File: config.mk
export PLATFORM = asap7
export DESIGN_NAME = bcd_converter_flat
export DESIGN_NICKNAME = d
export VERILOG_FILES = /design/src/rtl/bcd_converter_if.sv /design/src/rtl/bcd_converter.sv /design/src/flat_wrapper.sv
export SDC_FILE = /design/constraint.sdc
export NUM_CORES = 1
export LEC_CHECK = 0
export BUFFER_PORTS_ARGS = -buffer_cell BUFx2_ASAP7_75t_R
export CAP_MARGIN = 20
export CORE_MARGIN = 0.5
export CORE_UTILIZATION = 40
export CORNER = WC
export DETAILED_ROUTE_END_ITERATION = 16
export GPL_TIMING_DRIVEN = 0
export PLACE_DENSITY_LB_ADDON = 0.15
export SYNTH_ARGS = -nofsm -noshare
export SYNTH_HDL_FRONTEND = slang
export SYNTH_SLANG_ARGS = --single-unit
File: constraint.sdc
# times in ps, capacitances in fF
create_clock -name i_SYS_CLOCK -period 381 [get_ports i_SYS_CLOCK]
set_input_delay 76.2 -clock i_SYS_CLOCK [delete_from_list [all_inputs] [get_ports i_SYS_CLOCK]]
set_output_delay 76.2 -clock i_SYS_CLOCK [all_outputs]
set_load 10 [all_outputs]
File: src/rtl/bcd_converter_if.sv
// -----------------------------------------------------------------------------
// bcd_converter_if
// Groups the CPU-side request signals and the display-side result signals of
// the binary-to-BCD converter.
//   i_BUS      : unsigned binary operand (DATA_WIDTH bits)
//   i_START    : conversion request
//   o_BUSY     : conversion in progress
//   o_DONE     : one-cycle result strobe
//   o_BCD      : six packed BCD digits, [3:0] = ones digit
//   o_OVERFLOW : last operand exceeded 999999
// Modports: master = requester / observer, slave = converter.
// -----------------------------------------------------------------------------
interface bcd_converter_if #(
    parameter int DATA_WIDTH = 8
);
    logic [DATA_WIDTH-1:0] i_BUS;
    logic                  i_START;
    logic                  o_BUSY;
    logic                  o_DONE;
    logic [23:0]           o_BCD;
    logic                  o_OVERFLOW;

    modport master (
        output i_BUS,
        output i_START,
        input  o_BUSY,
        input  o_DONE,
        input  o_BCD,
        input  o_OVERFLOW
    );

    modport slave (
        input  i_BUS,
        input  i_START,
        output o_BUSY,
        output o_DONE,
        output o_BCD,
        output o_OVERFLOW
    );
endinterface

File: src/rtl/bcd_converter.sv
// -----------------------------------------------------------------------------
// bcd_converter
// Sequential binary-to-BCD converter (shift-and-add-3), one bit per clock,
// 20 iterations per conversion. Operands above 999999 saturate to 999999
// and raise the overflow flag.
// Ports:
//   i_SYS_CLOCK : system clock, rising edge
//   i_CLEAR_n   : asynchronous active-low reset
//   bus         : bcd_converter_if.slave (i_BUS, i_START, o_BUSY, o_DONE,
//                 o_BCD, o_OVERFLOW)
// -----------------------------------------------------------------------------
module bcd_converter #(
    parameter int DATA_WIDTH = 8
) (
    input  logic                  i_SYS_CLOCK,
    input  logic                  i_CLEAR_n,
    bcd_converter_if.slave        bus
);

    typedef enum logic [1:0] {
        ST_IDLE  = 2'd0,
        ST_SHIFT = 2'd1,
        ST_DONE  = 2'd2
    } state_t;

    state_t      state_q,     state_d;
    logic [4:0]  cnt_q,       cnt_d;
    logic [23:0] scratch_q,   scratch_d;
    logic [19:0] shift_q,     shift_d;
    logic        ovf_flag_q,  ovf_flag_d;
    logic [23:0] bcd_q,       bcd_d;
    logic        ovf_q,       ovf_d;

    logic [DATA_WIDTH-1:0] bus_s;
    logic [31:0]           operand_s;
    logic [23:0]           adj_s;

    // Add 3 to every nibble that is 5 or more, all six in parallel
    function automatic logic [23:0] dabble_adjust(input logic [23:0] s);
        logic [23:0] r;
        logic [3:0]  nib;
        r = 24'd0;
        for (int i = 0; i < 6; i++) begin
            nib = s[4*i +: 4];
            if (nib >= 4'd5) begin
                r[4*i +: 4] = nib + 4'd3;
            end else begin
                r[4*i +: 4] = nib;
            end
        end
        return r;
    endfunction

    assign bus_s     = bus.i_BUS;
    assign operand_s = 32'(bus_s);
    assign adj_s     = dabble_adjust(scratch_q);

    // Next-state and datapath decode for the IDLE/SHIFT/DONE sequencer
    always_comb begin
        state_d    = state_q;
        cnt_d      = cnt_q;
        scratch_d  = scratch_q;
        shift_d    = shift_q;
        ovf_flag_d = ovf_flag_q;
        bcd_d      = bcd_q;
        ovf_d      = ovf_q;
        case (state_q)
            ST_IDLE: begin
                if (bus.i_START) begin
                    scratch_d  = 24'd0;
                    shift_d    = operand_s[19:0];
                    ovf_flag_d = (operand_s > 32'd999999);
                    cnt_d      = 5'd0;
                    state_d    = ST_SHIFT;
                end else begin
                    state_d    = ST_IDLE;
                end
            end
            ST_SHIFT: begin
                // Scratch bit 23 is dropped: in-range values never reach it,
                // and out-of-range values are replaced by the saturated result.
                {scratch_d, shift_d} = {adj_s[22:0], shift_q, 1'b0};
                cnt_d = cnt_q + 5'd1;
                if (cnt_q == 5'd19) begin
                    if (ovf_flag_q) begin
                        bcd_d = 24'h999999;
                    end else begin
                        bcd_d = {adj_s[22:0], shift_q[19]};
                    end
                    ovf_d   = ovf_flag_q;
                    state_d = ST_DONE;
                end else begin
                    state_d = ST_SHIFT;
                end
            end
            ST_DONE: begin
                state_d = ST_IDLE;
            end
            default: begin
                state_d = ST_IDLE;
            end
        endcase
    end

    // State and datapath registers, cleared asynchronously
    always_ff @(posedge i_SYS_CLOCK or negedge i_CLEAR_n) begin
        if (!i_CLEAR_n) begin
            state_q    <= ST_IDLE;
            cnt_q      <= 5'd0;
            scratch_q  <= 24'd0;
            shift_q    <= 20'd0;
            ovf_flag_q <= 1'b0;
            bcd_q      <= 24'd0;
            ovf_q      <= 1'b0;
        end else begin
            state_q    <= state_d;
            cnt_q      <= cnt_d;
            scratch_q  <= scratch_d;
            shift_q    <= shift_d;
            ovf_flag_q <= ovf_flag_d;
            bcd_q      <= bcd_d;
            ovf_q      <= ovf_d;
        end
    end

    assign bus.o_BUSY     = (state_q == ST_SHIFT);
    assign bus.o_DONE     = (state_q == ST_DONE);
    assign bus.o_BCD      = bcd_q;
    assign bus.o_OVERFLOW = ovf_q;

endmodule

File: src/flat_wrapper.sv
// flat-port wrapper written by rule: the top's interface ports become plain ports
module bcd_converter_flat 
#(
    parameter int DATA_WIDTH = 8
)
  (i_SYS_CLOCK, i_CLEAR_n, bus_i_BUS, bus_i_START, bus_o_BUSY, bus_o_DONE, bus_o_BCD, bus_o_OVERFLOW);
  bcd_converter_if #(.DATA_WIDTH(DATA_WIDTH)) bus_i ();
  input  logic i_SYS_CLOCK;
  input  logic i_CLEAR_n;
  input wire logic [$bits(bus_i.i_BUS)-1:0] bus_i_BUS;
  input wire logic [$bits(bus_i.i_START)-1:0] bus_i_START;
  output wire logic [$bits(bus_i.o_BUSY)-1:0] bus_o_BUSY;
  output wire logic [$bits(bus_i.o_DONE)-1:0] bus_o_DONE;
  output wire logic [$bits(bus_i.o_BCD)-1:0] bus_o_BCD;
  output wire logic [$bits(bus_i.o_OVERFLOW)-1:0] bus_o_OVERFLOW;
  assign bus_i.i_BUS = bus_i_BUS;
  assign bus_i.i_START = bus_i_START;
  assign bus_o_BUSY = bus_i.o_BUSY;
  assign bus_o_DONE = bus_i.o_DONE;
  assign bus_o_BCD = bus_i.o_BCD;
  assign bus_o_OVERFLOW = bus_i.o_OVERFLOW;
  bcd_converter #(.DATA_WIDTH(DATA_WIDTH)) u_core (.i_SYS_CLOCK(i_SYS_CLOCK), .i_CLEAR_n(i_CLEAR_n), .bus(bus_i));
endmodule
File: asap7_excerpts/config.mk
# Excerpt of asap7/config.mk
# A value set with ?= is a default, which the design's own settings replace.
export DONT_USE_CELLS          = *x1p*_ASAP7* *xp*_ASAP7*
export DONT_USE_CELLS          += SDF* ICG*
export MIN_ROUTING_LAYER       ?= M2
export MIN_CLK_ROUTING_LAYER   ?= M4
export MAX_ROUTING_LAYER       ?= M7
File: asap7_excerpts/tech.lef
# Excerpt of asap7/lef/asap7_tech_1x_201209.lef
LAYER M2
  TYPE ROUTING ;
  DIRECTION HORIZONTAL ;
  WIDTH 0.018 ;
  PITCH 0.045 0.036 ;
END M2
LAYER M3
  TYPE ROUTING ;
  DIRECTION VERTICAL ;
  PITCH 0.036 ;
  WIDTH 0.018 ;
END M3
LAYER M4
  TYPE ROUTING ;
  DIRECTION HORIZONTAL ;
  PITCH 0.048 ;
  WIDTH 0.024 ;
END M4
LAYER M5
  TYPE ROUTING ;
  DIRECTION VERTICAL ;
  PITCH 0.048 ;
  WIDTH 0.024 ;
END M5
LAYER M6
  TYPE ROUTING ;
  DIRECTION HORIZONTAL ;
  PITCH 0.064 ;
  WIDTH 0.032 ;
END M6
LAYER M7
  TYPE ROUTING ;
  DIRECTION VERTICAL ;
  PITCH 0.064 ;
  WIDTH 0.032 ;
  TYPE ROUTING ;
  DIRECTION VERTICAL ;
END M7
# Excerpt of asap7/lef/asap7sc7p5t_28_R_1x_220121a.lef
SITE asap7sc7p5t
  CLASS CORE ;
  SIZE 0.054 BY 0.270 ;
END asap7sc7p5t
File: asap7_excerpts/setRC.tcl
# Excerpt of asap7/setRC.tcl
# kohm/um and fF/um, for estimates until the routed wires are extracted.
set_layer_rc -layer M2 -resistance 4.62311E-02 -capacitance 1.84542E-01
set_layer_rc -layer M3 -resistance 3.63251E-02 -capacitance 1.53955E-01
set_layer_rc -layer M4 -resistance 2.03083E-02 -capacitance 1.89434E-01
set_layer_rc -layer M5 -resistance 1.93005E-02 -capacitance 1.71593E-01
set_layer_rc -layer M6 -resistance 1.18619E-02 -capacitance 1.76146E-01
set_layer_rc -layer M7 -resistance 1.25311E-02 -capacitance 1.47030E-01
set_wire_rc -signal -resistance 3.23151E-02 -capacitance 1.73323E-01
set_wire_rc -clock -resistance 5.13971E-02 -capacitance 1.44549E-01
File: asap7_excerpts/cells.lib
/* Excerpt of the cell library that the flow read, with its values unchanged. It holds, for a
   selection of cell families, the type with the most total area after synthesis of the first run.
   It also covers part of the worst setup path after layout of the first run. Some of that path's
   arcs have their delay table, in full. Further tables are examples, with their first few index
   points only. All files have the units and conditions of the first. Everything else is left out.
   */
/* asap7/lib/NLDM/asap7sc7p5t_AO_RVT_SS_nldm_211120.lib.gz */
library (asap7sc7p5t_AO_RVT_SS_nldm_211120) {
  delay_model : table_lookup;
  capacitive_load_unit (1,ff);
  leakage_power_unit : "1pW";
  time_unit : "1ps";
  voltage_unit : "1V";
  input_threshold_pct_fall : 50;
  input_threshold_pct_rise : 50;
  nom_temperature : 100;
  nom_voltage : 0.63;
  output_threshold_pct_fall : 50;
  output_threshold_pct_rise : 50;
  slew_lower_threshold_pct_fall : 10;
  slew_lower_threshold_pct_rise : 10;
  slew_upper_threshold_pct_fall : 90;
  slew_upper_threshold_pct_rise : 90;
  operating_conditions (PVT_0P63V_100C) {
    process : 1;
    temperature : 100;
    voltage : 0.63;
  }
  cell (AO21x1_ASAP7_75t_R) {
    area : 0.08748;
    leakage_power () {
      value : 1595.57;
    }
    pin (Y) {
      direction : output;
      function : "(A1 * A2) + (B)";
      max_capacitance : 46.08;
    }
    pin (A1) {
      direction : input;
      capacitance : 0.514506;
    }
    pin (A2) {
      direction : input;
      capacitance : 0.528252;
    }
    pin (B) {
      direction : input;
      capacitance : 0.529141;
    }
  }
}
/* asap7/lib/NLDM/asap7sc7p5t_INVBUF_RVT_SS_nldm_220122.lib.gz */
library (asap7sc7p5t_INVBUF_RVT_SS_nldm_211120) {
  lu_table_template (delay_template_7x7_x1) {
    variable_1 : input_net_transition;
    variable_2 : total_output_net_capacitance;
  }
  cell (BUFx6f_ASAP7_75t_R) {
    area : 0.1458;
    pin (Y) {
      direction : output;
      function : "A";
      max_capacitance : 184.32;
      timing () {
        related_pin : "A";
        timing_sense : positive_unate;
        timing_type : combinational;
        cell_fall (delay_template_7x7_x1) {
          index_1 ("5, 10, 20, 40, 80, 160, 320");
          index_2 ("2.88, 5.76, 11.52, 23.04, 46.08, 92.16, 184.32");
          values ( \
            "23.4347, 26.8166, 32.4494, 42.4492, 61.4884, 99.0754, 174.014", \
            "25.3251, 28.6431, 34.2268, 44.2316, 63.2571, 100.827, 175.808", \
            "28.8082, 32.1925, 37.8381, 47.8333, 66.8814, 104.484, 179.415", \
            "35.6888, 39.0962, 44.7122, 54.6717, 73.7153, 111.175, 186.126", \
            "45.8207, 49.4843, 55.4354, 65.6246, 84.6795, 122.125, 197.015", \
            "59.1864, 63.2342, 69.599, 80.1976, 99.4632, 136.81, 211.456", \
            "76.2117, 80.7925, 87.8708, 99.0524, 118.571, 156.154, 230.7" \
          );
        }
      }
    }
    pin (A) {
      direction : input;
      capacitance : 1.11924;
    }
  }
  cell (INVx1_ASAP7_75t_R) {
    area : 0.04374;
    leakage_power () {
      value : 707.158;
    }
    pin (Y) {
      direction : output;
      function : "!A";
      max_capacitance : 46.08;
    }
    pin (A) {
      direction : input;
      capacitance : 0.578766;
    }
  }
}
/* asap7/lib/NLDM/asap7sc7p5t_OA_RVT_SS_nldm_211120.lib.gz */
library (asap7sc7p5t_OA_RVT_SS_nldm_211120) {
  cell (OAI22x1_ASAP7_75t_R) {
    area : 0.1458;
    leakage_power () {
      value : 2409.13;
    }
    pin (Y) {
      direction : output;
      function : "(!A1 * !A2) + (!B1 * !B2)";
      max_capacitance : 46.08;
    }
    pin (A1) {
      direction : input;
      capacitance : 0.986373;
    }
    pin (A2) {
      direction : input;
      capacitance : 1.12479;
    }
    pin (B1) {
      direction : input;
      capacitance : 0.900174;
    }
    pin (B2) {
      direction : input;
      capacitance : 1.03847;
    }
  }
}
/* asap7/lib/NLDM/asap7sc7p5t_SEQ_RVT_SS_nldm_220123.lib */
library (asap7sc7p5t_SEQ_RVT_SS_nldm_220123) {
  lu_table_template (delay_template_7x7) {
    variable_1 : input_net_transition;
    variable_2 : total_output_net_capacitance;
  }
  power_lut_template (passive_power_template_7x1) {
    variable_1 : input_transition_time;
  }
  cell (DFFASRHQNx1_ASAP7_75t_R) {
    area : 0.37908;
    leakage_power () {
      value : 4004.39;
    }
    pin (QN) {
      direction : output;
      function : "IQN";
      max_capacitance : 46.08;
      timing () {
        related_pin : "CLK";
        timing_sense : non_unate;
        timing_type : rising_edge;
        cell_fall (delay_template_7x7) {
          index_1 ("5, 10, 20, 40, 80, 160, 320");
          index_2 ("0.72, 1.44, 2.88, 5.76, 11.52, 23.04, 46.08");
          values ( \
            "80.3453, 89.6984, 103.894, 124.444, 157.11, 215.258, 327.35", \
            "82.1774, 91.5516, 105.75, 126.286, 158.988, 217.08, 329.112", \
            "85.879, 95.2297, 109.433, 129.978, 162.66, 220.817, 332.963", \
            "92.7843, 102.134, 116.347, 136.878, 169.595, 227.733, 339.94", \
            "103.8, 113.186, 127.4, 147.952, 180.674, 238.76, 350.848", \
            "119.48, 128.851, 143.06, 163.615, 196.357, 254.443, 366.515", \
            "141.763, 151.05, 165.217, 185.76, 218.484, 276.574, 388.898" \
          );
        }
      }
    }
    pin (CLK) {
      direction : input;
      capacitance : 0.433982;
      internal_power () {
        when : "(!D * !RESETN * !SETN * !QN)";
        rise_power (passive_power_template_7x1) {
          index_1 ("5, 10, 20");
          values ( \
            "0.212268, 0.210696, 0.208206" \
          );
        }
      }
    }
    pin (D) {
      direction : input;
      capacitance : 0.527811;
    }
    pin (RESETN) {
      direction : input;
      capacitance : 0.704025;
    }
    pin (SETN) {
      direction : input;
      capacitance : 1.02641;
    }
    ff (IQN,IQNN) {
      clear : "!SETN";
      clocked_on : "CLK";
      next_state : "!D";
      preset : "!RESETN";
    }
  }
}
/* asap7/lib/NLDM/asap7sc7p5t_SIMPLE_RVT_SS_nldm_211120.lib.gz */
library (asap7sc7p5t_SIMPLE_RVT_SS_nldm_211120) {
  cell (NAND2x1_ASAP7_75t_R) {
    area : 0.08748;
    leakage_power () {
      value : 1019.9;
    }
    pin (Y) {
      direction : output;
      function : "(!A) + (!B)";
      max_capacitance : 46.08;
    }
    pin (A) {
      direction : input;
      capacitance : 0.924899;
    }
    pin (B) {
      direction : input;
      capacitance : 0.924444;
    }
  }
}
Word-level counts from Yosys, hierarchy flattened
Index checks and enable logic that the tools add are counted.

Bits of input ports: 11. Register bits: 77. Output and inout bits: 27. Logic and storage cells: 46.

Reductions and logical operators: 5. Equal/unequal tests: 4. Mux-type cells: 16. Add/sub/neg operators: 7. $lt $le $gt $ge: 7.

Operator list (count): 24-bit 2-to-1 mux (2); 24-bit one-hot mux with 2 select lines (1); 20-bit one-hot mux with 2 select lines (1); 4-bit by 3-bit greater-or-equal comparator with 1-bit output (second input constant) (6); 4-bit by 2-bit adder with 4-bit output (second input constant) (5); 8-bit by 20-bit greater-than comparator with 1-bit output (second input constant) (1); 20-bit 2-to-1 mux (1); 4-bit 2-to-1 mux (5); 5-bit one-hot mux with 2 select lines (1); 2-bit AND reduction (3); 5-bit by 1-bit adder with 5-bit output (second input constant) (1); 5-bit == test (second input constant) (1); 5-bit 2-to-1 mux (1); 2-bit one-hot mux with 2 select lines (1); 3-bit by 2-bit adder with 3-bit output (second input constant) (1); 3-bit 2-to-1 mux (1); 2-bit by 1-bit == test with 1-bit output (second input constant) (1); 2-bit == test (second input constant) (1); 2-bit zero test (1); 2-bit 2-to-1 mux (1); 2-bit inequality test (second input constant) (1); 2-bit nonzero test (1); 1-bit 2-to-1 mux (1).

Longest topological paths before layout
Gate-level depths: netlist of the first run.

Depth in word-level cells: 3. Depth in mapped cells: 7. Gate-level depth less buffers: 5.

Worst setup path before layout of the first run
OpenSTA, ideal clock, no wires.

Path type: register to register. Start point: register u_core.state_q[0]. End point: register u_core.cnt_q[1]. Required time: 346.5 ps. Stages on the path, launching flop included: 7. Setup time: 34.5 ps. Slack: -16.7 ps. Arrival time: 363.2 ps. Buffers on the path: 1. Path through: DFFASRHQNx1 -> INVx1 -> NAND2x2 -> INVx1 -> BUFx3 -> AO21x1 -> OA21x2.

Cells in the longest elaborated chain, start to end: 3. Elaborated cells on any way between the ends: 6. Those cells by class: 2 x eq/ne; 1 x mux; 3 x reduce/logical.

Ends and longest elaborated chain: from (decl) (line bcd_converter.sv:26) `state_t state_q, state_d;`; from (signal assigned) (line bcd_converter.sv:116) `state_q <= state_d;`; 2-bit by 1-bit == test with 1-bit output (*); named net bus_o_BUSY (line flat_wrapper.sv:12) `output wire logic [$bits(bus_i.o_BUSY)-1:0] bus_o_BUSY;`; 2-bit nonzero test (no source line); 2-bit AND reduction (no source line); to (signal assigned) (line bcd_converter.sv:117) `cnt_q <= cnt_d;`; to (decl) (line bcd_converter.sv:27) `logic [4:0] cnt_q, cnt_d;`.

The timed path passes the listed nets; every way through them passes the cells marked *. A chain may end at the register's enable or synchronous reset.

Worst setup path in the final report of the first run
Start point: register u_core.state_q[0]. End point: output bus_o_DONE.

Cells in the longest elaborated chain, start to end: 1.

Ends and longest elaborated chain: 2-bit == test (line bcd_converter.sv:127) `assign bus.o_DONE = (state_q == ST_DONE);`; to (decl) (line flat_wrapper.sv:13) `output wire logic [$bits(bus_i.o_DONE)-1:0] bus_o_DONE;`.

No other way between the ends.

Use of the excerpt's cells after synthesis of the first run
Instances and area: DFFASRHQNx1 (count 75, area 28.431 um2); OAI22x1 (count 25, area 3.645 um2); AO21x1 (count 32, area 2.799 um2); INVx1 (count 56, area 2.449 um2); NAND2x1 (count 21, area 1.837 um2); BUFx6f (count 4, area 0.583 um2); other types (23) (count 148, area 14.828 um2); total (count 361, area 54.573 um2).

Slew, load and delay along the final worst setup path of the first run
Extracted parasitics: loads include the wires, and delays are computed at the effective capacitance, not at the whole load.

Path type: register to output. Launch clock arrival: 91.6 ps.

Arc by arc: DFFASRHQNx1 (arc CLK -> QN, transitions rise -> fall, input wire delay 0.0 ps, slew at the input 33.9 ps, load 1.85 fF, cell delay 104.0 ps); BUFx3 (arc A -> Y, transitions fall -> fall, input wire delay 0.1 ps, slew at the input 49.9 ps, load 1.75 fF, cell delay 40.3 ps); BUFx6f (arc A -> Y, transitions fall -> fall, input wire delay 0.2 ps, slew at the input 14.7 ps, load 2.22 fF, cell delay 26.2 ps); AND2x4 (arc B -> Y, transitions fall -> fall, input wire delay 0.2 ps, slew at the input 11.0 ps, load 2.39 fF, cell delay 28.3 ps); BUFx12f (arc A -> Y, transitions fall -> fall, input wire delay 0.3 ps, slew at the input 13.8 ps, load 10.13 fF, cell delay 29.0 ps).

Arrival time: 321.3 ps. Required time: 304.8 ps. Slack: -16.5 ps.

==> summary.md, run 1 <==
| Metric | Value |
|---|---|
| Drt wl/cell | `between 1.5 and 2 µm` |
| Nets | `510` |
| DR iter-0 viols | `approximately 90` |
| Leakage | `about 0.7 µW` |
| Worst setup EP type | `primary output` |
| Syn-to-layout area delta | `24.7%` |
| CTS H-Tree Depth | `3` |
| Number of global-route vias before repair | `approximately 3,600` |
| Period minus WS final | `between 300 and 400 ps` |
| Yosys warns | `1` |
| Area contributors post-synth | `DFFASRHQNx1 52%, OAI22x1 6.7%, AO21x1 5.1%, INVx1 4.5%, OA21x2 4.1%` |
| Sequential share of power | `0.342` |
| Top_reg_cell synth | `DFFASRHQNx1` |
| Slew Limit Fails | `0` |
| Post-synthesis average cell area | `~0.15 µm²` |
| First-pass GRT wire length | `~1600 µm` |
| Worst setup margin | `-16.5 ps` |
| Grt total ovfl | `0` |
| RSZ-0062 raised after global routing | `true` |
| Clk root buf | `BUFx4` |
| Placer Congestion | `0.509` |
| Synth cell types | `29` |
| M4 wire length | `55 µm` |
| Register area share after synthesis | `0.521` |
| CP arrival | `321 ps` |
| Chip Height | `~13 µm` |
| Non-filler instance count after layout | `590` |
| Post-Route WL | `about 960 µm` |
| CTS tree | `built` |
| Period Utilization, post-route | `1.04` |
| Routed M3 length | `slightly below 500 µm` |
| Dpl cells | `approximately 560` |
| Req. time, crit path | `between 300 and 400 ps` |
| Worst-skew pair later-pin latency | `~92 ps` |
| M3 usage | `0.158` |
| Ant. Diodes | `0` |
| Num CTS Buffers | `9` |
| Async S/R FF share, synth | `1.00` |
| Worst vdd ir | `4960 µV` |
| Global Route M2 Usage | `0.181` |
| Drt first pass iters | `4` |
| Total vias in the final route | `about 3,700` |
| # clock sinks | `75` |
| Violated checks | `negative setup slack` |
| Crit path max fanout | `2` |
| Psw | `447 µW` |
| Min Hold Slack | `about 13 ps` |
| Max Freq | `about 2500 MHz` |
| Core Region | `roughly 130 µm²` |
| FILL cells | `slightly above 700` |
| Clock transition at path regs | `between 30 and 40 ps` |
| Post-DP HPWL | `648 µm` |
| Die Span X | `12.7 µm` |
| DRC viols | `0` |
| FF+latch count, synth | `75` |
| Power Internal | `roughly 600 µW` |
| GRT Max-Usage Layer | `M2` |
| Yosys top cell by area | `DFFASRHQNx1` |
| Total GRT Usage | `0.0792` |
| Maxcap violations | `0` |
| Fraction of layout cells with a size suffix above 1 | `0.315` |
| Initial core utilization | `0.405` |
| Final ANT Viol Nets | `0` |
| Sw Share | `0.425` |
| Avg Vias per Cell | `6.20` |
| Post-Synthesis Cell Area | `54.6 µm²` |
| Wl on M2 | `approximately 390 µm` |
| Final hold violations | `0` |
| M4 Track Usage GR | `0.0215` |
| CP Launch Type | `flop` |
| Combinational Power Share | `0.545` |
| Status | `complete, but fails checks` |
| Type of the worst min-delay path | `input pin to async pin` |
| Pwr per Cell Area | `approximately 15,000 nW/µm²` |
| Row count | `43` |
| Cells after synthesis | `361` |
| Share of the synthesized area in the top cell type | `0.521` |
| IO Port Bufs | `36` |
| Worst clock skew | `5.70 ps` |
| Worst Tran Pin Value | `96.9 ps` |
| Slew headroom | `0.697` |
| Clk network pwr share | `0.114` |
| Most frequent cells in the layout | `75 x DFFASRHQNx1, 75 x TIEHIx1, 65 x BUFx2, 53 x INVx1, 32 x AO21x1` |
| Die area | `roughly 160 µm²` |
| Critical path class | `flop to primary output` |
| # IOs | `38` |
| Max clock buf depth | `2` |
| Pin count of the biggest net entering global routing | `34` |
| Final setup fails | `2` |
-- timing repair --
action	CTS	global route
hold buffers	1	0
resized for setup	28	13
setup endpoints to repair	54	38
pin swaps	2	1
hold endpoints to repair	17	0
cloned	0	1
setup buffers	13	4
-- sequential cells by signal, indices dropped and copies added (netlist names) --
signal,cells
u_core.cnt_q,5
u_core.shift_q,20
u_core.scratch_q,24
u_core.state_q,2
u_core.bus.o_BCD,24
-- synth_stat cells (6+ instances only) --
cell,instances
OA211x2,8
AO21x1,32
AND2x2,13
OR3x1,8
DFFASRHQNx1,75
AOI21x1,17
NOR2x1,11
OA21x2,22
OR2x2,6
BUFx2,21
AO32x1,11
NAND2x1,21
OAI22x1,25
OAI21x1,6
INVx1,56
-- final timing paths --
| path | start | endpoint | slack (ps) | depth (start not counted) |
|---|---|---|---|---|
| min | i_CLEAR_n | u_core.bus.o_BCD[19]$_DFFE_PN0P_ | 13 | 2 |
| min in group i_SYS_CLOCK | bus_i_BUS[5] | u_core.shift_q[5]$_DFFE_PN0P_ | 37 | 4 |
| min reg2reg | u_core.shift_q[4]$_DFFE_PN0P_ | u_core.shift_q[4]$_DFFE_PN0P_ | 83 | 1 |
| max in group asynchronous | i_CLEAR_n | u_core.shift_q[3]$_DFFE_PN0P_ | 233 | 4 |
| max reg2reg | u_core.state_q[0]$_DFF_PN0_ | u_core.bus.o_BCD[13]$_DFFE_PN0P_ | 6 | 6 |
| max | u_core.state_q[0]$_DFF_PN0_ | bus_o_DONE | -16 | 4 |
-- power groups by stage --
stage | clock network (µW) | registers, µW | logic, µW
2_1_floorplan | 0 | 357 | 481
3_3_place_gp | 0 | 365 | 546
3_5_place_dp | 0 | 366 | 551
4_1_cts | 123 | 360 | 577
5_1_grt | 129 | 367 | 600
6_report | 120 | 360 | 573
-- stage by stage --
| step | power [µW] | TNS, ps | utilization | cell area, µm² | worst slack (ps) |
|---|---|---|---|---|---|
| 3_5_place_dp | 917 | -790 | 0.476 | 64.1 | -43.7 |
| 5_1_grt | 1100 | -47.6 | 0.505 | 68.0 | -27.9 |
| 2_1_floorplan | 838 | -169 | - | 58.3 | -10.6 |
| 4_1_cts | 1060 | -218 | 0.503 | 67.8 | -22.0 |
| 3_3_place_gp | 910 | -752 | 0.471 | 63.4 | -43.4 |
| 6_report | 1050 | -16.8 | 0.505 | 68.0 | -16.5 |
-- worst max-delay path, cell delays in order (launching register included) --
cell and delay, ps:
DFFASRHQNx1 104, BUFx3 40, BUFx6f 26, AND2x4 28, BUFx12f 29
-- layer usage --
metal,part of all wire,vias to the layer above
M1,-,1398
M2,0.41,2079
M3,0.51,150
M4,0.057,33
M5,0.026,0
M6,0,0
M7,0,-
-- kinds of logic (layout without fill, tap and decap cells) --
kind of cell    after synthesis  in the layout  share of synthesized area
other cells                   2             76                    0.00160
xor+xnor                      5              5                     0.0147
simple gates                 71             71                      0.120
flops                        75             75                      0.521
compound gates              121            121                      0.249
buf+inv                      87            156                     0.0932
-- final cells by class --
cell class / count / area, µm² / share of cell area
Buffer: 28 / 3.03 / 0.0446
Clock buffer: 15 / 1.66 / 0.0244
Clock inverter: 1 / 0.0729 / 0.00107
Inverter: 57 / 2.60 / 0.0381
Multi-Input combinational cell: 197 / 21.3 / 0.312
Sequential cell: 75 / 28.4 / 0.418
Tap cell: 86 / 2.51 / 0.0369
Tie cell: 76 / 3.32 / 0.0489
Timing Repair Buffer: 55 / 5.15 / 0.0757
Power figures use the tool's default switching activity.
==> inputs of run 2 (changes only) <==
- BUFFER_PORTS_ARGS: -buffer_cell BUFx2_ASAP7_75t_R -> unset
- DONT_BUFFER_PORTS: unset -> 1
==> run 2 against run 1 <==
  * The run still ends with negative setup slack unresolved
  * Die area unchanged
  * Via count is 2.8% lower
  * Power fell by 1.7%
  * Clock power rose by 10%
==> summary.md, run 2 (synthesis gave the netlist of run 1 again) <==
| Metric | Value |
|---|---|
| Non-filler instance count after layout | `between 500 and 600` |
| Wl on M2 | `between 300 and 400 µm` |
| Buffers & Inverters on Critical Path | `3` |
| IO Port Bufs | `0` |
| Die Span X | `between 10 and 15 µm` |
| M4 wire length | `slightly above 60 µm` |
| Pwr per Cell Area | `16,000 nW/µm²` |
| Total negative slack | `-57.2 ps` |
| Most frequent cells in the layout | `75 x DFFASRHQNx1, 75 x TIEHIx1, 53 x INVx1, 32 x AO21x1, 30 x BUFx2` |
| Clock transition at path regs | `between 30 and 40 ps` |
| CTS H-Tree Depth | `3` |
| Leakage | `about 0.61 µW` |
| Final ANT Viol Nets | `0` |
| CP cell instances | `BUFx6f -> NAND2x2 -> INVx3 -> BUFx12f` |
| Combinational Power Share | `0.525` |
| Critical path's top delay family | `flip-flops` |
| Max clock buf depth | `2` |
| Ant. Diodes | `0` |
| RR Startpoint | `u_core.cnt_q[0]$_DFFE_PN0P_` |
| Final hold violations | `0` |
| Violated checks | `negative setup slack` |
| Sw Share | `0.425` |
| Hold Crit Start | `bus_i_BUS[3]` |
| FILL cells | `approximately 700` |
| Total vias in the final route | `approximately 3,600` |
| Worst setup EP type | `primary output` |
| Post-DP HPWL | `608 µm` |
| Fraction of layout cells with a size suffix above 1 | `0.260` |
| Drt wl/cell | `between 1.5 and 2 µm` |
| Critical Path Max Stage Delay | `about 97 ps` |
| Slew Limit Fails | `0` |
| Final setup fails | `17` |
| Worst clock skew | `6.43 ps` |
| Nets | `472` |
| Psw | `~440 µW` |
| Chip Height | `12.7 µm` |
| CP arrival | `just over 300 ps` |
| Syn-to-layout area delta | `18.5%` |
| Post-Route WL | `approximately 930 µm` |
| # clock sinks | `75` |
| DR iter-0 viols | `73` |
| Routed M3 length | `about 460 µm` |
| Initial core utilization | `0.405` |
| Critical path origin | `u_core.state_q[1]$_DFF_PN0_` |
| Pin count of the biggest net entering global routing | `76` |
| Avg Vias per Cell | `6.45` |
| Worst setup margin | `-6.12 ps` |
| Number of global-route vias before repair | `3,235` |
| Period minus WS final | `~390 ps` |
| Post-DP Area | `60.8 µm²` |
| Power Internal | `~590 µW` |
| CTS tree | `built` |
| # IOs | `38` |
| Req. time, crit path | `between 300 and 400 ps` |
| Critical path class | `flop to primary output` |
| Type of the worst min-delay path | `input pin to flop` |
| Clk root buf | `BUFx4` |
| Worst Tran Pin Value | `185 ps` |
| Grt total ovfl | `0` |
| CP Launch Type | `flop` |
| Row count | `43` |
| Max Freq | `between 2000 and 3000 MHz` |
| Drt first pass iters | `4` |
| Status | `complete, but fails checks` |
| Final cell area excluding filler cells | `64.7 µm²` |
| CP max-delay cell | `DFFASRHQNx1` |
| First-pass GRT wire length | `about 1500 µm` |
| Slew headroom | `0.423` |
| Final core utilization | `0.480` |
| RSZ-0062 raised after global routing | `true` |
| Maxcap violations | `0` |
| DRC viols | `0` |
| Total GRT Usage | `0.0747` |
| Period Utilization, post-route | `1.02` |
| Core Region | `~130 µm²` |
| Die area | `approximately 160 µm²` |
| Clk network pwr share | `0.128` |
| Dpl cells | `between 500 and 600` |
| Num CTS Buffers | `9` |
| Worst-skew pair later-pin latency | `91 ps` |
| Sequential share of power | `0.347` |
| Placer Congestion | `roughly 0.52` |
| Crit path max fanout | `7` |
| Worst vdd ir | `roughly 4800 µV` |
-- run 2: cell types whose count changed in the layout (fill, tap and decap cells not counted), sizes merged --
cell | previous run | this run
INV | 58 | 57
BUF | 98 | 61
-- run 2: power by group through the flow --
stage / Clock (µW) / Combinational, µW / Sequential, µW
floorplan: 0 / 481 / 357
global placement: 0 / 513 / 364
detailed placement: 0 / 515 / 366
CTS: 135 / 539 / 360
global route: 142 / 568 / 367
finish: 132 / 543 / 360
-- run 2: what timing repair did --
item,in CTS,in global routing
endpoints found under the setup margin,54,34
pin swaps,1,2
setup buffers,9,4
hold buffers,1,1
cloned,0,1
endpoints found under the hold margin,75,2
-- run 2: area by class of cell --
| cell class | count | area [µm²] | share of cell area |
|---|---|---|---|
| plain buffers | 29 | 3.18 | 0.0491 |
| clock buffers | 16 | 1.97 | 0.0304 |
| inverters | 57 | 2.58 | 0.0399 |
| multi-input cells | 197 | 21.3 | 0.330 |
| flip-flops and latches | 75 | 28.4 | 0.439 |
| well taps | 86 | 2.51 | 0.0388 |
| tie cells | 76 | 3.32 | 0.0514 |
| repair buffers | 16 | 1.39 | 0.0214 |
-- run 2: metal layers --
metal / share of wire / GRT usage
M7: 0 / 0
M6: 0 / 0
M5: 0.030 / 0.0292
M4: 0.066 / 0.0181
M3: 0.50 / 0.143
M2: 0.41 / 0.179
-- run 2: metrics by stage --
step / total power [µW] / setup WS [ps] / hold WS (ps)
2_1_floorplan: 838 / -10.6 / 48.0
3_3_place_gp: 878 / -29.1 / 50.2
3_5_place_dp: 882 / -30.2 / 50.2
4_1_cts: 1030 / -17.8 / 1.81
5_1_grt: 1080 / -23.0 / 3.89
6_report: 1040 / -6.12 / 11.0
-- run 2: final timing paths --
| path | end | slack [ps] | cells past startpoint |
|---|---|---|---|
| max | bus_o_BUSY | -6 | 4 |
| min | u_core.shift_q[3]$_DFFE_PN0P_ | 11 | 3 |
| max reg2reg | u_core.bus.o_BCD[9]$_DFFE_PN0P_ | -6 | 7 |
| min reg2reg | u_core.shift_q[17]$_DFFE_PN0P_ | 83 | 1 |
| max in group asynchronous | u_core.shift_q[12]$_DFFE_PN0P_ | 294 | 2 |
| min in group asynchronous | u_core.scratch_q[18]$_DFFE_PN0P_ | 20 | 2 |
-- run 2: worst register-to-register path: cells and delay by family (launching register included) --
family | cells | stage delay [ps]
simple gates | 3 | 137
buf+inv | 3 | 107
flops | 1 | 96
compound gates | 1 | 17
==> inputs of run 3 (changes only) <==
- GPL_TIMING_DRIVEN: 0 -> unset
==> run 3 against run 2 <==
  * The run still ends with negative setup slack unresolved
  * Sequential share of layout area increased by 1.3 points
  * Register-to-register slack got worse by 13 ps
  * Combinational power decreased by 5.2%
  * Sequential power about the same
  * Utilization decreased by 1.4 points
  * Critical path depth increased by 2
  * Worst hold slack improved by 1.1 ps
  * Clock skew increased by 0.38 ps
  * First-iteration DRC count increased by 8.2%
  * Count of clock-buffer cells in the layout unchanged
  * Routed wire length decreased by 4.5%
  * Global-route usage decreased by 0.29 points
  * Largest power group unchanged
  * Highest routed layer unchanged
==> summary.md, run 3 (synthesis gave the netlist of run 1 again) <==
| Metric | Value |
|---|---|
| Violated checks | `negative setup slack` |
| Drt wl/cell | `~1.6 µm` |
| Number of global-route vias before repair | `around 3,000` |
| Core Region | `roughly 130 µm²` |
| Power Internal | `between 500 and 600 µW` |
| Post-DP HPWL | `597 µm` |
| Fraction of layout cells with a size suffix above 1 | `0.228` |
| Maxcap violations | `0` |
| Period minus WS final | `400 ps` |
| Psw | `~430 µW` |
| Pwr per Cell Area | `between 15,000 and 20,000 nW/µm²` |
| Worst vdd ir | `about 4300 µV` |
| Slew Limit Fails | `0` |
| CP Launch Type | `flop` |
| RR Startpoint | `u_core.state_q[1]$_DFF_PN0_` |
| WHS Endpoint | `u_core.shift_q[4]$_DFFE_PN0P_` |
| Req. time, crit path | `between 400 and 500 ps` |
| RSZ-0062 raised after global routing | `true` |
| Status | `complete, but fails checks` |
| DR iter-0 viols | `79` |
| Num CTS Buffers | `9` |
| Buffers & Inverters on Critical Path | `3` |
| Chip Height | `about 13 µm` |
| Final ANT Viol Nets | `0` |
| Final hold violations | `0` |
| Final setup fails | `15` |
| Initial core utilization | `0.405` |
| Drt first pass iters | `2` |
| Worst-skew pair later-pin latency | `92 ps` |
| Critical path class | `flop to flop` |
| # IOs | `38` |
| Hold Crit Start | `bus_i_BUS[4]` |
| Crit path max fanout | `26` |
| Ant. Diodes | `0` |
| Die Span X | `approximately 13 µm` |
| Clk root buf | `BUFx4` |
| DRC viols | `0` |
| CTS tree | `built` |
| Clock transition at path regs | `33 ps` |
| Critical Path Max Stage Delay | `~100 ps` |
| Post-Route WL | `around 890 µm` |
| IO Port Bufs | `0` |
| Worst setup margin | `-18.9 ps` |
| R2R setup slack | `-19 ps` |
| First-pass GRT wire length | `~1500 µm` |
| Most frequent cells in the layout | `75 x DFFASRHQNx1, 75 x TIEHIx1, 55 x INVx1, 32 x AO21x1, 25 x OAI22x1` |
| Row count | `43` |
| Grt total ovfl | `0` |
| Combinational Power Share | `0.514` |
| R2R cell count | `6` |
| FILL cells | `a little under 700` |
| # clock sinks | `75` |
| Placer Congestion | `~0.51` |
| Nets | `between 400 and 500` |
| Avg Vias per Cell | `6.42` |
| Sequential share of power | `0.357` |
| Worst clock skew | `approximately 6.8 ps` |
| CP arrival | `~460 ps` |
| Total GRT Usage | `0.0718` |
| Critical path's top delay family | `buffers and inverters` |
| Max clock buf depth | `2` |
| Min Hold Slack | `around 12 ps` |
| Setup WS pre-CTS | `-0.0662 ps` |
| RR Endpoint | `u_core.bus.o_BCD[3]$_DFFE_PN0P_` |
| Type of the worst min-delay path | `input pin to flop` |
| Pin count of the biggest net entering global routing | `between 70 and 80` |
| CP max-delay cell | `DFFASRHQNx1` |
| Reg area | `28.4 µm²` |
| Slew headroom | `0.471` |
| Period Utilization, post-route | `1.05` |
| Final core utilization | `0.466` |
| Leakage | `0.565 µW` |
| Clk network pwr share | `0.129` |
| CP cell instances | `INVx1 -> BUFx2 -> OR5x1 -> BUFx6f -> NAND2x1 -> OA21x2` |
| Syn-to-layout area delta | `15.2%` |
| CTS H-Tree Depth | `3` |
| Worst Tran Pin Value | `approximately 170 ps` |
| Worst setup EP type | `flop` |
| Footprint of the multi-input gates | `21.2 µm²` |
| Max Freq | `about 2500 MHz` |
| Die area | `~160 µm²` |
| Sw Share | `0.432` |
| Total vias in the final route | `3,447` |
| Hold path cells | `3` |
==> run 3: final cells by class <==
| cell class | count | share of cell area |
|---|---|---|
| clock buffers | 16 | 0.0301 |
| inverters | 57 | 0.0408 |
| multi-input cells | 197 | 0.337 |
| flip-flops and latches | 75 | 0.452 |
| well taps | 86 | 0.0399 |
| tie cells | 76 | 0.0529 |
| repair buffers | 30 | 0.0468 |
==> run 3: worst max-delay path by stage <==
stage	startpoint	to	slack [ps]	cells past startpoint
floorplan	u_core.cnt_q[0]$_DFFE_PN0P_	u_core.bus.o_BCD[6]$_DFFE_PN0P_	-11	7
global placement	u_core.state_q[0]$_DFF_PN0_	u_core.state_q[0]$_DFF_PN0_	5	5
detailed placement	u_core.state_q[0]$_DFF_PN0_	u_core.state_q[0]$_DFF_PN0_	-0.07	5
CTS	u_core.state_q[1]$_DFF_PN0_	bus_o_BUSY	-16	4
global route	u_core.state_q[1]$_DFF_PN0_	u_core.bus.o_BCD[2]$_DFFE_PN0P_	-32	6
finish	u_core.state_q[1]$_DFF_PN0_	u_core.bus.o_BCD[3]$_DFFE_PN0P_	-19	6
==> run 3: per-layer routing <==
metal / vias to the layer above / track usage / routed length [µm]
M7: - / 0 / 0
M6: 0 / 0 / 0
M5: 0 / 0.0305 / 29
M4: 32 / 0.0213 / 50
M3: 141 / 0.131 / 429
M2: 1982 / 0.174 / 376
M1: 1292 / - / -
==> run 3: power groups by stage <==
stage | Sequential, µW | Clock [µW] | Combinational, µW
after global placement | 362 | 0 | 497
after global routing | 365 | 139 | 537
after floorplan | 357 | 0 | 481
after CTS | 359 | 133 | 515
final | 358 | 129 | 515
after detailed placement | 364 | 0 | 501
==> run 3: metrics by stage <==
| stage | TNS [ps] | instances | power, µW | area (µm²) |
|---|---|---|---|---|
| floorplan | -169 | 435 | 838 | 58.3 |
| global placement | 0 | 514 | 860 | 59.9 |
| detailed placement | -0.0662 | 514 | 865 | 59.9 |
| CTS | -132 | 536 | 1010 | 62.8 |
| global route | -474 | 537 | 1040 | 62.9 |
| finish | -156 | 537 | 1000 | 62.9 |
==> run 3: repair_timing <==
action,in CTS,in global routing
setup buffers,4,1
hold buffers,2,0
endpoints found under the hold margin,75,0
endpoints found under the setup margin,4,63
==> run 3: worst register-to-register path: cells and delay by family, from the launching register on <==
family	cells	stage delay, ps
AOI/OAI and AO/OA	1	35
buffers and inverters	3	115
and+or+nand+nor	2	117
DFF	1	105
